[src/rtl/aes_pkg.sv]
// Shared AES constants: key schedule size, sequencer state encoding and the
// one-hot datapath command encoding.
package aes_pkg;

    localparam int unsigned AES_NR    = 10;
    localparam int unsigned RK_ADDR_W = 4;

    localparam logic [2:0] ST_IDLE  = 3'd0;
    localparam logic [2:0] ST_LOAD  = 3'd1;
    localparam logic [2:0] ST_ROUND = 3'd2;
    localparam logic [2:0] ST_FINAL = 3'd3;
    localparam logic [2:0] ST_HOLD  = 3'd4;

    // Bit order: {final, round, load}
    localparam logic [2:0] DP_NONE  = 3'b000;
    localparam logic [2:0] DP_LOAD  = 3'b001;
    localparam logic [2:0] DP_ROUND = 3'b010;
    localparam logic [2:0] DP_FINAL = 3'b100;

    function automatic logic [2:0] dp_cmd(input logic [2:0] state);
        case (state)
            ST_LOAD:  dp_cmd = DP_LOAD;
            ST_ROUND: dp_cmd = DP_ROUND;
            ST_FINAL: dp_cmd = DP_FINAL;
            default:  dp_cmd = DP_NONE;
        endcase
    endfunction

endpackage

[src/rtl/aes_round_sequencer.sv]
// AES encryption round sequencer: steps the round datapath through load, NR-1 full
// rounds and the final round, then holds the result under a valid/ready handshake.
module aes_round_sequencer
    import aes_pkg::*;
#(
    parameter int unsigned NR     = AES_NR,
    parameter int unsigned ADDR_W = RK_ADDR_W
) (
    input  logic              clk,
    input  logic              rst,
    input  logic              key_loaded,
    input  logic              abort,
    input  logic              in_valid,
    output logic              in_ready,
    output logic              out_valid,
    input  logic              out_ready,
    output logic [ADDR_W-1:0] rk_addr,
    output logic              dp_load,
    output logic              dp_round_en,
    output logic              dp_final,
    output logic              busy
);

    localparam logic [ADDR_W-1:0] RND_ONE  = ADDR_W'(1);
    localparam logic [ADDR_W-1:0] RND_LAST = ADDR_W'(NR - 1);
    localparam logic [ADDR_W-1:0] RND_MAX  = ADDR_W'(NR);

    logic [2:0]        state_q, state_d;
    logic [ADDR_W-1:0] rnd_q, rnd_d;
    logic [ADDR_W-1:0] rk_addr_q, rk_addr_d;
    logic [2:0]        cmd;
    logic              accept;

    // HOLD can hand off and accept in the same cycle, hence the out_ready term.
    assign in_ready = key_loaded & ~abort &
                      ((state_q == ST_IDLE) | ((state_q == ST_HOLD) & out_ready));
    assign accept   = in_valid & in_ready;

    // rk_addr is computed for the next state so it lines up with that state's strobe.
    always_comb begin
        state_d   = state_q;
        rnd_d     = rnd_q;
        rk_addr_d = rk_addr_q;
        if (abort) begin
            state_d   = ST_IDLE;
            rnd_d     = '0;
            rk_addr_d = '0;
        end else begin
            case (state_q)
                ST_IDLE: begin
                    if (accept) begin
                        state_d   = ST_LOAD;
                        rk_addr_d = '0;
                    end
                end
                ST_LOAD: begin
                    state_d   = ST_ROUND;
                    rnd_d     = RND_ONE;
                    rk_addr_d = RND_ONE;
                end
                ST_ROUND: begin
                    rnd_d = rnd_q + RND_ONE;
                    if (rnd_q == RND_LAST) begin
                        state_d   = ST_FINAL;
                        rk_addr_d = RND_MAX;
                    end else begin
                        rk_addr_d = rnd_q + RND_ONE;
                    end
                end
                ST_FINAL: begin
                    state_d = ST_HOLD;
                    rnd_d   = '0;
                end
                ST_HOLD: begin
                    if (out_ready) begin
                        state_d   = accept ? ST_LOAD : ST_IDLE;
                        rk_addr_d = '0;
                    end
                end
                default: begin
                    state_d   = ST_IDLE;
                    rnd_d     = '0;
                    rk_addr_d = '0;
                end
            endcase
        end
    end

    always_ff @(posedge clk or posedge rst) begin
        if (rst) begin
            state_q   <= ST_IDLE;
            rnd_q     <= '0;
            rk_addr_q <= '0;
        end else begin
            state_q   <= state_d;
            rnd_q     <= rnd_d;
            rk_addr_q <= rk_addr_d;
        end
    end

    assign cmd         = dp_cmd(state_q);
    assign dp_load     = cmd[0];
    assign dp_round_en = cmd[1];
    assign dp_final    = cmd[2];
    assign busy        = |cmd;
    assign out_valid   = (state_q == ST_HOLD);
    assign rk_addr     = rk_addr_q;

endmodule

[config.mk]
export PLATFORM = ihp-sg13g2
export DESIGN_NAME = aes_round_sequencer
export DESIGN_NICKNAME = d
export VERILOG_FILES = /design/src/rtl/aes_pkg.sv /design/src/rtl/aes_round_sequencer.sv
export SDC_FILE = /design/constraint.sdc
export NUM_CORES = 1
export LEC_CHECK = 0
export BUFFER_PORTS_ARGS = -buffer_cell sg13g2_buf_2
export CORE_MARGIN = 20
export CORE_UTILIZATION = 25
export DETAILED_ROUTE_END_ITERATION = 10
export PLACE_DENSITY_LB_ADDON = 0.12
export SYNTH_ARGS = -nofsm -noshare
export SYNTH_HDL_FRONTEND = slang
export SYNTH_SLANG_ARGS = --single-unit
export TNS_END_PERCENT = 10
[constraint.sdc]
create_clock -name clk -period 1.1 [get_ports clk]
set_input_delay 0.055 -clock clk [delete_from_list [all_inputs] [get_ports clk]]
set_output_delay 0.055 -clock clk [all_outputs]
set_load 0.01 [all_outputs]
Word-level counts from Yosys, hierarchy flattened
Cells that the tools add are included.
{"block": "word_totals", "rom_bits": 0, "n_memories": 0, "mem_bits_rw": 0, "regBits": 11, "latch_bits": 0, "inputBits": 6}
{"block": "classes", "div": 0, "shifts": 0, "n_eq_ne": 10, "muxes": 14, "n_addsub": 1, "n_mul": 0, "reduce_logical": 5, "bitwise_logic": 6, "magnitude_cmp": 0}
{"operator": "2-to-1 mux 4 bit", "count": 5}
{"operator": "case mux 4 bit (5 select lines)", "count": 1}
{"operator": "case mux 3 bit (5 select lines)", "count": 1}
{"operator": "2-to-1 mux 3 bit", "count": 4}
{"operator": "case mux 4 bit (3 select lines)", "count": 1}
{"operator": "case mux 3 bit (3 select lines)", "count": 1}
{"operator": "== test 3 x 2 -> 1 bit (second input constant)", "count": 2}
{"operator": "inequality test 3 bit (second input constant)", "count": 2}
{"operator": "AND reduction 3 bit", "count": 2}
{"operator": "adder 4 x 1 -> 4 bit (second input constant)", "count": 1}
{"operator": "bitwise AND 1 bit", "count": 4}
{"operator": "== test 4 bit (second input constant)", "count": 1}
{"operator": "== test 3 x 1 -> 1 bit (second input constant)", "count": 1}
{"operator": "== test 3 bit (second input constant)", "count": 1}
{"operator": "logical NOT 3 bit", "count": 1}
{"operator": "inequality test 3 x 2 -> 1 bit (second input constant)", "count": 1}
{"operator": "OR reduction 3 bit", "count": 1}
{"operator": "inequality test 2 x 1 -> 1 bit (second input constant)", "count": 1}
{"operator": "inequality test 2 bit (second input constant)", "count": 1}
{"operator": "OR reduction 2 bit", "count": 1}
{"operator": "2-to-1 mux 1 bit", "count": 1}
{"operator": "inverter 1 bit", "count": 1}
{"operator": "bitwise OR 1 bit", "count": 1}

Longest topological paths before layout
Gate-level depths: netlist of the first run.
{"block": "logic_depth", "depth_word": 9, "depth_mapped": 6, "mapped_depth_nobuf": 5}

Worst setup path after synthesis of the first run
No wires, ideal clock.
{"block": "synth_path", "path_type": "flip-flop to flip-flop", "from": "register state_q[0]", "to": "register state_q[0]", "path_stages_with_launch": 6, "required_ps": 962, "period_less_slack_ps": 896, "t_arrival_ps": 758, "n_path_buf": 1, "path_slack_ps": 204, "path_cell_list": "dfrbpq_1 -> buf_16 -> nor3_2 -> and3_1 -> nand2_1 -> a221oi_1"}
{"block": "synth_via", "elab_chain_len": 9}
{"item": "from (decl)", "line": "aes_round_sequencer.sv:28", "source": "logic [2:0] state_q, state_d;"}
{"item": "from (signal assigned)", "line": "aes_round_sequencer.sv:95", "source": "state_q <= state_d;"}
{"item": "== test 3 bit", "line": "aes_round_sequencer.sv:36", "source": "((state_q == ST_IDLE) | ((state_q == ST_HOLD) & out_ready));"}
{"item": "bitwise AND 1 bit", "line": "aes_round_sequencer.sv:36"}
{"item": "bitwise OR 1 bit (*)", "line": "aes_round_sequencer.sv:36"}
{"item": "bitwise AND 1 bit (*)", "line": "aes_round_sequencer.sv:35", "source": "assign in_ready = key_loaded & ~abort &"}
{"item": "via in_ready", "line": "aes_round_sequencer.sv:14", "source": "output logic in_ready,"}
{"item": "bitwise AND 1 bit (*)", "line": "aes_round_sequencer.sv:37", "source": "assign accept = in_valid & in_ready;"}
{"item": "2-to-1 mux 1 bit", "line": "aes_round_sequencer.sv:76", "source": "state_d = accept ? ST_LOAD : ST_IDLE;"}
{"item": "2-to-1 mux 3 bit", "line": "aes_round_sequencer.sv:75", "source": "if (out_ready) begin"}
{"item": "case mux 3 bit (5 select lines)", "line": "aes_round_sequencer.sv:49", "source": "case (state_q)"}
{"item": "2-to-1 mux 3 bit", "line": "aes_round_sequencer.sv:44", "source": "if (abort) begin"}
The timed path passes the listed nets; every way through them passes the cells marked *. The select of a mux whose other input is x is not followed.
A chain may end at the register's enable or synchronous reset.

Final worst setup path of the first run
{"block": "layout_path", "from": "register state_q[1]", "to": "register rk_addr_q[3], in the netlist rk_addr[3]"}
{"block": "layout_via", "elab_chain_len": 7}
{"item": "== test 3 bit", "line": "aes_round_sequencer.sv:36, aes_round_sequencer.sv:49"}
{"item": "bitwise AND 1 bit", "line": "aes_round_sequencer.sv:36"}
{"item": "bitwise OR 1 bit", "line": "aes_round_sequencer.sv:36"}
{"item": "bitwise AND 1 bit", "line": "aes_round_sequencer.sv:35"}
{"item": "bitwise AND 1 bit", "line": "aes_round_sequencer.sv:37"}
{"item": "inequality test 3 bit (no line)"}
{"item": "AND reduction 3 bit (no line)"}
{"item": "to (signal assigned)", "line": "aes_round_sequencer.sv:97", "source": "rk_addr_q <= rk_addr_d;"}
{"item": "to (decl)", "line": "aes_round_sequencer.sv:30", "source": "logic [ADDR_W-1:0] rk_addr_q, rk_addr_d;"}
Parallel ways exist; a longest one is shown, timed or not.

==> results.py, run 1 <==
metrics = {
    "timing": {
        "finalCriticalPeriod_ns": 0.9406,
        "drv_fanout": 0,
        "hold_viol_final": 0,
        "fin_crit_sh_pct": 85.51,
        "tightest_slew_ns": 0.1878,
        "slew_headroom_pct": 92.51,
        "tns_ns": 0,
        "slew_violations": 0,
        "rsz0062_at_grt": "false",
        "finClkSkew_ns": 0.007947,
        "finalSetupViolations": 0,
        "max_freq_ghz": 1.063,
    },
    "final_layout": {
        "final_cell_area_mm2": 0.001372,
        "layout-drive-gt1-share_pct": 27.08,
        "utilization_pct": 30.67,
        "fill_cells": 325,
        "areaGrowthSynthToFinish_pct": 12.17,
        "final_nets": 103,
        "mostFrequentLayoutCells": "16 x buf_2, 10 x dfrbpq_1, 9 x nor2_1",
        "num_antenna_cells": 0,
        "final_common_cell": "buf_2",
    },
    "pwr": {
        "peakVddDrop_mv": 8.136,
        "total_power_mw": 1.101,
        "power_frac_comb_pct": 22.4,
        "cellPowerDensity_mw_per_mm2": 802.5,
        "power_switching_mw": 0.2725,
        "netSwitchingFraction_pct": 24.76,
        "p_leak_nw": 194.5,
        "internal_power_mw": 0.8280,
        "seqPwrFrac_pct": 59.1,
        "clkPwrFrac_pct": 18.5,
    },
    "routing": {
        "highest_layer": "Metal3",
        "wl_per_cell_um": 24.79,
        "wl_metal4_um": 0,
        "dr_wl_metal3_mm": 1.045,
        "first_pass_iters": 4,
        "drc": 0,
        "drtAntennaViolNets": 0,
        "totalWireLength_mm": 2.380,
        "route.vias.total": 570,
        "vias_per_cell": 5.938,
        "drt-metal2-wl_mm": 1.335,
        "drt_iter0_drc": 33,
    },
    "logic_synthesis": {
        "syn_nets": 81,
        "ys_ff_latch": 11,
        "yosysSeqAreaShare_pct": 44.07,
        "yosysWarningCount": 1,
        "syn_area_mm2": 0.001223,
        "netlist-cell-type-count": 25,
        "yosys_most_used_dff": "dfrbpq_1",
        "syn_inst": 75,
        "avgSynthCellArea_um2": 16.31,
    },
    "critical_path": {
        "critPathKind": "reg2reg",
        "endpoint_kind": "register",
        "reg2reg_from": "state_q[1]",
        "critPathLaunchType": "register",
        "crit_path_max_fanout": 7,
        "worst_ep_arrival_time_ns": 1.00,
        "cp-startpoint": "state_q[1]",
        "cp.required_ns": 1.16,
    },
    "clock_tree": {
        "clk_pin_slew_ns": 0.05,
        "clk_path_buf_depth": 2,
        "h-tree-depth": 1,
        "cts.sinks": 11,
        "ctsHoldBuffers": 0,
        "cts_buffers": 3,
        "worstSkewPairLatency_ns": 0.18,
        "post-cts-setup-buffers": 0,
        "cts_tree": "done",
        "cts_root_buffer": "buf_4",
        "cts_resized": 0,
    },
    "grt": {
        "grt_max_degree": 9,
        "grt_pass1_wl_mm": 3.830,
        "grt_pass1_vias": 603,
        "grt_usage_pct": 2.961,
        "grt_overflow": 0,
        "antenna_found_initial": 0,
    },
    "floorplan": {
        "pin_count": 16,
        "die-width_um": 109.9,
        "die-area_mm2": 0.01209,
        "start_util_pct": 27.34,
        "core_area_mm2": 0.004473,
        "die_h_um": 109.9,
        "core.rowCount": 17,
        "well_tap_count": 0,
    },
    "placement": {
        "dp_hpwl_mm": 1.821,
        "io_buffers": 15,
        "placed_area_mm2": 0.001321,
        "place_congestion": 0.4916,
    },
    "job": {
        "cap_viol_max_count": 0,
    },
    "hold_path": {
        "hp-start": "in_valid",
        "hold_class": "in2reg",
    },
    "status": {
        "status": "complete, no violations",
    },
}
==> stage by stage <==
step	cells	hold slack [ns]	worst slack, ns
detailed placement	92	0.2472	0.1575
global route	96	0.04785	0.04075
CTS	96	0.05421	0.1141
finish	96	0.05699	0.1594
floorplan	75	0.1109	0.2039
global placement	92	0.2506	0.1599
==> routing by layer <==
metal   vias to the layer above  track usage, %
Metal3                        0           4.490
Metal2                      266           7.780
Metal4                        0               0
Metal5                        -               0
Metal1                      304               -
==> worst paths after layout <==
check,cells past startpoint,end,slack (ns)
setup / recovery,4,rk_addr[3],0.16
hold / removal,3,state_q[0],0.06
setup reg to reg,4,rk_addr[3],0.16
hold reg to reg,2,rk_addr[0],0.31
max in group asynchronous,3,rk_addr[3],0.67
min in group asynchronous,2,state_q[0],0.23
==> cell type report <==
cell class	instances	area, um^2	share of cell area [%]
Inverter	5	27.22	1.984
Clock buffer	3	43.55	3.175
Sequential cell	11	540.7	39.42
Clock inverter	1	5.443	0.3968
Multi-Input combinational cell	57	587.9	42.86
Timing Repair Buffer	19	166.9	12.17
==> cell families after synthesis <==
group | count (synthesis) | share of synthesized area [%]
AND/OR/NAND/NOR | 37 | 29.53
XOR/XNOR | 3 | 3.561
AO/OA/AOI/OAI | 17 | 14.98
flip-flops | 11 | 44.07
buffers and inverters | 7 | 7.864
==> registers in the layout, summed over array words and instances (netlist names) <==
signal	count
state_q	3
rnd_q	4
rk_addr	4
==> power groups by stage <==
| stage | logic [mW] | registers (mW) | clock network (mW) |
|---|---|---|---|
| 2_1_floorplan | 0.210 | 0.645 | 0 |
| 3_3_place_gp | 0.255 | 0.660 | 0 |
| 3_5_place_dp | 0.250 | 0.660 | 0 |
| 4_1_cts | 0.252 | 0.651 | 0.213 |
| 5_1_grt | 0.282 | 0.659 | 0.229 |
| 6_report | 0.246 | 0.651 | 0.203 |
==> critical path, cell delays in order, from the launching register on <==
cell and delay, ns:
dfrbpq_1 0.25, nor3_2 0.17, nand3_1 0.15, o21ai_1 0.11, a21o_1 0.14
==> cells in the mapped netlist, types with 2 or more instances <==
library cell	n	area (um^2)
nor2_1	9	65.32
nand3b_1	3	38.10
a21o_1	6	76.20
inv_1	5	27.22
nor2b_1	2	18.14
nand2b_1	4	36.29
a21oi_1	3	27.22
nand2b_2	2	29.03
xnor2_1	2	29.03
nand3_1	2	18.14
dfrbpq_1	11	538.9
o21ai_1	6	54.43
and3_1	2	25.40
and2_1	2	18.14
nor3_2	2	32.66
nand2_1	5	36.29
(Power assumes the default switching activity.)
==> inputs of run 2 (changes only) <==
Settings changed: BUFFER_PORTS_ARGS -buffer_cell sg13g2_buf_2 to not set, CORE_ASPECT_RATIO set to 1.25, DONT_BUFFER_PORTS set to 1.
==> run 2 against run 1 <==
Net effect: setup slack lost 0.046 ns; sequential share of layout area grew 3.2 points; count of clock-buffer cells in the layout stayed put; cell area is 7.8% lower; flip-flop and latch count unchanged; largest cell class unchanged; highest routed layer is now Metal4.
==> results.py, run 2 (synthesis gave the netlist of run 1 again) <==
metrics = {
    "floorplan": {
        "well_tap_count": 0,
        "die_h_um": 118.2,
        "core.rowCount": 19,
        "die-area_mm2": 0.01212,
        "pin_count": 16,
        "core_area_mm2": 0.004447,
        "start_util_pct": 27.50,
        "die-width_um": 102.6,
    },
    "clock_tree": {
        "clk_pin_slew_ns": 0.04,
        "cts.sinks": 11,
        "cts_tree": "done",
        "post-cts-setup-buffers": 0,
        "cts_buffers": 3,
        "h-tree-depth": 1,
        "worstSkewPairLatency_ns": 0.17,
        "cts_root_buffer": "buf_4",
        "clk_path_buf_depth": 2,
    },
    "routing": {
        "drc": 0,
        "dr_wl_metal3_mm": 1.110,
        "drt_iter0_drc": 30,
        "drtAntennaViolNets": 0,
        "drt-metal2-wl_mm": 1.135,
        "route.vias.total": 522,
        "wl_metal4_um": 11,
        "vias_per_cell": 6.289,
        "wl_per_cell_um": 27.18,
        "first_pass_iters": 4,
        "highest_layer": "Metal4",
        "totalWireLength_mm": 2.256,
    },
    "pwr": {
        "p_leak_nw": 198.6,
        "cellPowerDensity_mw_per_mm2": 832.1,
        "peakVddDrop_mv": 2.148,
        "total_power_mw": 1.052,
    },
    "timing": {
        "tns_ns": 0,
        "rsz0062_at_grt": "false",
        "hold_viol_final": 0,
        "fin_crit_sh_pct": 89.71,
        "finalCriticalPeriod_ns": 0.9868,
        "slew_violations": 0,
        "tightest_slew_ns": 0.1897,
        "finalSetupViolations": 0,
        "max_freq_ghz": 1.013,
        "finClkSkew_ns": 0.001270,
        "slew_headroom_pct": 92.43,
        "hold_ws_ns": 0.007153,
        "drv_fanout": 0,
    },
    "hold_path": {
        "hold_class": "in2reg",
        "whs_path_depth": 2,
        "holdPathEnd": "state_q[2]",
        "hp-start": "abort",
    },
    "placement": {
        "place_congestion": 0.4959,
        "dp_hpwl_mm": 1.817,
        "io_buffers": 0,
    },
    "final_layout": {
        "areaGrowthSynthToFinish_pct": 3.413,
        "final_common_cell": "dfrbpq_1",
        "final_nets": 90,
        "mostFrequentLayoutCells": "11 x dfrbpq_1, 9 x nor2_1, 6 x inv_1, 6 x o21ai_1, 6 x a21o_1",
        "num_antenna_cells": 0,
        "layout-drive-gt1-share_pct": 10.84,
        "utilization_pct": 28.44,
    },
    "critical_path": {
        "reg2reg_from": "state_q[1]",
        "worst_r2r_endpoint": "state_q[0]",
        "r2r_cells": 4,
        "critPathKind": "reg2reg",
        "cp.required_ns": 1.14,
        "critPathLaunchType": "register",
        "endpoint_kind": "register",
        "worst_ep_arrival_time_ns": 1.02,
        "r2r_slack_ns": 0.11,
        "crit_path_max_fanout": 7,
    },
    "grt": {
        "grt_max_degree": 9,
        "grt_overflow": 0,
        "grt_pass1_vias": 583,
        "grt_pass1_wl_mm": 3.628,
        "grt_usage_pct": 2.799,
        "antenna_found_initial": 0,
    },
    "status": {
        "status": "complete, no violations",
    },
    "job": {
        "cap_viol_max_count": 0,
    },
}
-- run 2: worst max path at each step --
stage / cells after the start / start / end
finish: 4 / state_q[1] / state_q[0]
global placement: 4 / state_q[1] / state_q[0]
floorplan: 5 / state_q[0] / state_q[0]
detailed placement: 4 / state_q[1] / state_q[0]
CTS: 4 / state_q[1] / state_q[0]
global route: 4 / state_q[1] / rk_addr[2]
-- run 2: critical path: stages, from the launching register on --
cell and delay (ns):
dfrbpq_1 0.25, nor3_2 0.20, and3_1 0.21, nand2_1 0.07, a221oi_1 0.11
-- run 2: routing by layer --
layer	global-route usage, %	vias to the layer above
Metal4	0	0
Metal3	4.790	4
Metal2	6.640	240
Metal5	0	-
Metal1	-	278
-- run 2: final cells by class --
| class | instances | area (um^2) |
|---|---|---|
| fill | 323 | 3182 |
| clock inverter | 1 | 5.443 |
| sequential | 11 | 538.9 |
| clock buffer | 3 | 43.55 |
| multi-input combinational | 57 | 587.9 |
| inverter | 5 | 27.22 |
| timing repair buffer | 6 | 61.69 |
-- run 2: what timing repair did --
action                    4_1_cts  5_1_grt
hold endpoints to repair        2        0
hold buffers                    2        0
gates resized for setup         0        0
-- run 2: stage by stage --
| step | setup WS (ns) | std cells | area (um^2) |
|---|---|---|---|
| after floorplan | 0.2039 | 75 | 1223 |
| after global placement | 0.1332 | 77 | 1183 |
| after detailed placement | 0.09818 | 77 | 1183 |
| after CTS | 0.08825 | 83 | 1265 |
| after global routing | 0.008461 | 83 | 1265 |
| final | 0.1132 | 83 | 1265 |
-- run 2: power by group --
| group | switching [mW] | internal (mW) | total [mW] |
|---|---|---|---|
| registers | 0.0440 | 0.605 | 0.649 |
| clock network | 0.0901 | 0.103 | 0.193 |
| logic | 0.118 | 0.0925 | 0.210 |
==> inputs of run 3 (changes only) <==
Settings changed: ABC_AREA set to 1, CORE_ASPECT_RATIO 1.25 to not set.
==> run 3 against run 2 <==
Net effect: sequential power rose by 4.5%; clock skew rose by 0.0010 ns; power rose by 2.6%; utilization rose by 0.26 points; worst hold slack improved by 0.023 ns; combinational power rose by 25%; critical path type unchanged; largest power group unchanged.
==> results.py, run 3 <==
metrics = {
    "status": {
        "status": "complete, no violations",
    },
    "grt": {
        "grt_max_degree": 8,
        "grt_overflow": 0,
        "grt_pass1_wl_mm": 3.196,
        "antenna_found_initial": 0,
        "grt_usage_pct": 2.871,
        "grt_pass1_vias": 492,
    },
    "routing": {
        "first_pass_iters": 4,
        "drt_iter0_drc": 13,
        "totalWireLength_mm": 1.952,
        "route.vias.total": 446,
        "wl_per_cell_um": 24.71,
        "drtAntennaViolNets": 0,
        "vias_per_cell": 5.646,
        "drc": 0,
    },
    "clock_tree": {
        "cts.sinks": 11,
        "ctsHoldBuffers": 1,
        "cts_buffers": 3,
        "cts_tree": "done",
        "h-tree-depth": 1,
        "cts_resized": 0,
        "post-cts-setup-buffers": 0,
        "worstSkewPairLatency_ns": 0.16,
        "clk_pin_slew_ns": 0.06,
        "cts_root_buffer": "buf_2",
        "clk_path_buf_depth": 2,
    },
    "pwr": {
        "cellPowerDensity_mw_per_mm2": 982.2,
        "peakVddDrop_mv": 2.846,
        "p_leak_nw": 173.0,
        "total_power_mw": 1.080,
    },
    "logic_synthesis": {
        "synth_top_area_share_pct": 53.13,
        "avgSynthCellArea_um2": 14.70,
        "syn_inst": 69,
        "yosysWarningCount": 1,
        "netlist-cell-type-count": 13,
        "ys_ff_latch": 11,
        "yosysSeqAreaShare_pct": 53.13,
        "synth_commonest_cells": "20 x nand2_1, 11 x dfrbpq_1, 10 x inv_1",
        "synth.most_common_cell": "nand2_1",
        "syn_area_mm2": 0.001014,
        "syn_nets": 75,
        "synth_area_leaders": "dfrbpq_1 53%, nand2_1 14%, inv_1 5.4%",
        "yosysTopAreaCell": "dfrbpq_1",
        "yosys_most_used_dff": "dfrbpq_1",
    },
    "timing": {
        "fin_crit_sh_pct": 84.17,
        "hold_viol_final": 0,
        "tns_ns": 0,
        "slew_headroom_pct": 91.39,
        "rsz0062_at_grt": "false",
        "drv_fanout": 0,
        "max_freq_ghz": 1.080,
        "finalCriticalPeriod_ns": 0.9258,
        "slew_violations": 0,
        "worst_slack_ns": 0.1742,
        "finalSetupViolations": 0,
        "tightest_slew_ns": 0.2159,
        "finClkSkew_ns": 0.002285,
    },
    "critical_path": {
        "worst_ep_arrival_time_ns": 0.98,
        "endpoint_kind": "register",
        "critPathKind": "reg2reg",
        "cp.required_ns": 1.16,
        "crit_path_max_fanout": 6,
        "critPathLaunchType": "register",
    },
    "placement": {
        "dp_slack_ns": 0.1650,
        "dp_hpwl_mm": 1.579,
        "io_buffers": 0,
        "place_congestion": 0.4531,
    },
    "final_layout": {
        "seq_area_um2": 538.9,
        "mostFrequentLayoutCells": "20 x nand2_1, 11 x inv_1, 11 x dfrbpq_1",
        "fill_cells": 269,
        "final_nets": 86,
        "layout-drive-gt1-share_pct": 12.66,
        "utilization_pct": 28.69,
        "num_antenna_cells": 0,
        "final_common_cell": "nand2_1",
        "multi_input_area_um2": 402.8,
        "areaGrowthSynthToFinish_pct": 8.408,
    },
    "floorplan": {
        "core_area_mm2": 0.003832,
        "start_util_pct": 26.47,
        "core.rowCount": 16,
        "die_h_um": 103.7,
        "die-area_mm2": 0.01075,
        "pin_count": 16,
        "die-width_um": 103.7,
        "well_tap_count": 0,
    },
    "job": {
        "cap_viol_max_count": 0,
    },
    "hold_path": {
        "hold_class": "in2reg",
    },
}
==> run 3: cell types whose count changed in the layout (fill, tap and decap cells not counted), moves of 3 or more <==
cell,previous run,this run
nand2_1,5,20
nand2b_1,4,0
buf_2,0,3
nor2_1,9,2
nand2_2,0,3
nand3_1,2,6
buf_4,3,0
a21o_1,6,1
nand3b_1,3,0
nor3_1,1,4
inv_1,6,11
nor2_2,0,3
==> run 3: metal layers <==
metal	global-route usage (%)	wire (um)	up-vias
Metal4	0	55	0
Metal3	4.291	759	7
Metal1	-	-	250
Metal2	7.650	1137	189
Metal5	0	0	-
==> run 3: cells by family after synthesis <==
kind of cell | share of synthesized area (%)
flip-flops | 53.13
AO/OA/AOI/OAI | 8.583
AND/OR/NAND/NOR | 31.13
buffers and inverters | 7.156
==> run 3: critical path, stage by stage, from the launching register on <==
cell and delay (ns):
dfrbpq_1 0.23, nor2_2 0.08, nand2_2 0.12, nor2_2 0.08, nand3_1 0.09, nand2_2 0.05
nand2_2 0.08, nand2_1 0.05, nand2_1 0.05
==> run 3: worst paths after layout <==
check,from,endpoint,slack [ns],cells after the start
worst max-delay path,state_q[0],rk_addr[3],0.17,8
worst min-delay path,abort,state_q[1],0.03,2
worst max register to register,state_q[0],rk_addr[3],0.17,8
worst min register to register,rk_addr[1],rk_addr[1],0.33,2
max in group asynchronous,rst,state_q[2],0.72,2
min in group asynchronous,rst,rk_addr[3],0.17,1
==> run 3: report_power, final <==
group / switching [mW] / internal [mW]
Clock: 0.0826 / 0.0572
Sequential: 0.0407 / 0.638
Combinational: 0.181 / 0.0808
==> run 3: area by class of cell <==
type / count / area share, %
clock buffers: 3 / 2.475
clock inverters: 1 / 0.4950
inverters: 11 / 6.601
multi-input cells: 47 / 36.63
flip-flops and latches: 11 / 49.01
repair buffers: 6 / 4.785
==> run 3: stage by stage <==
step,hold slack (ns),cells,area [um^2]
floorplan,0.1652,69,1014
global placement,0.1780,74,1051
detailed placement,0.1760,74,1051
CTS,0.02767,79,1100
global route,0.01897,79,1100
finish,0.03057,79,1100
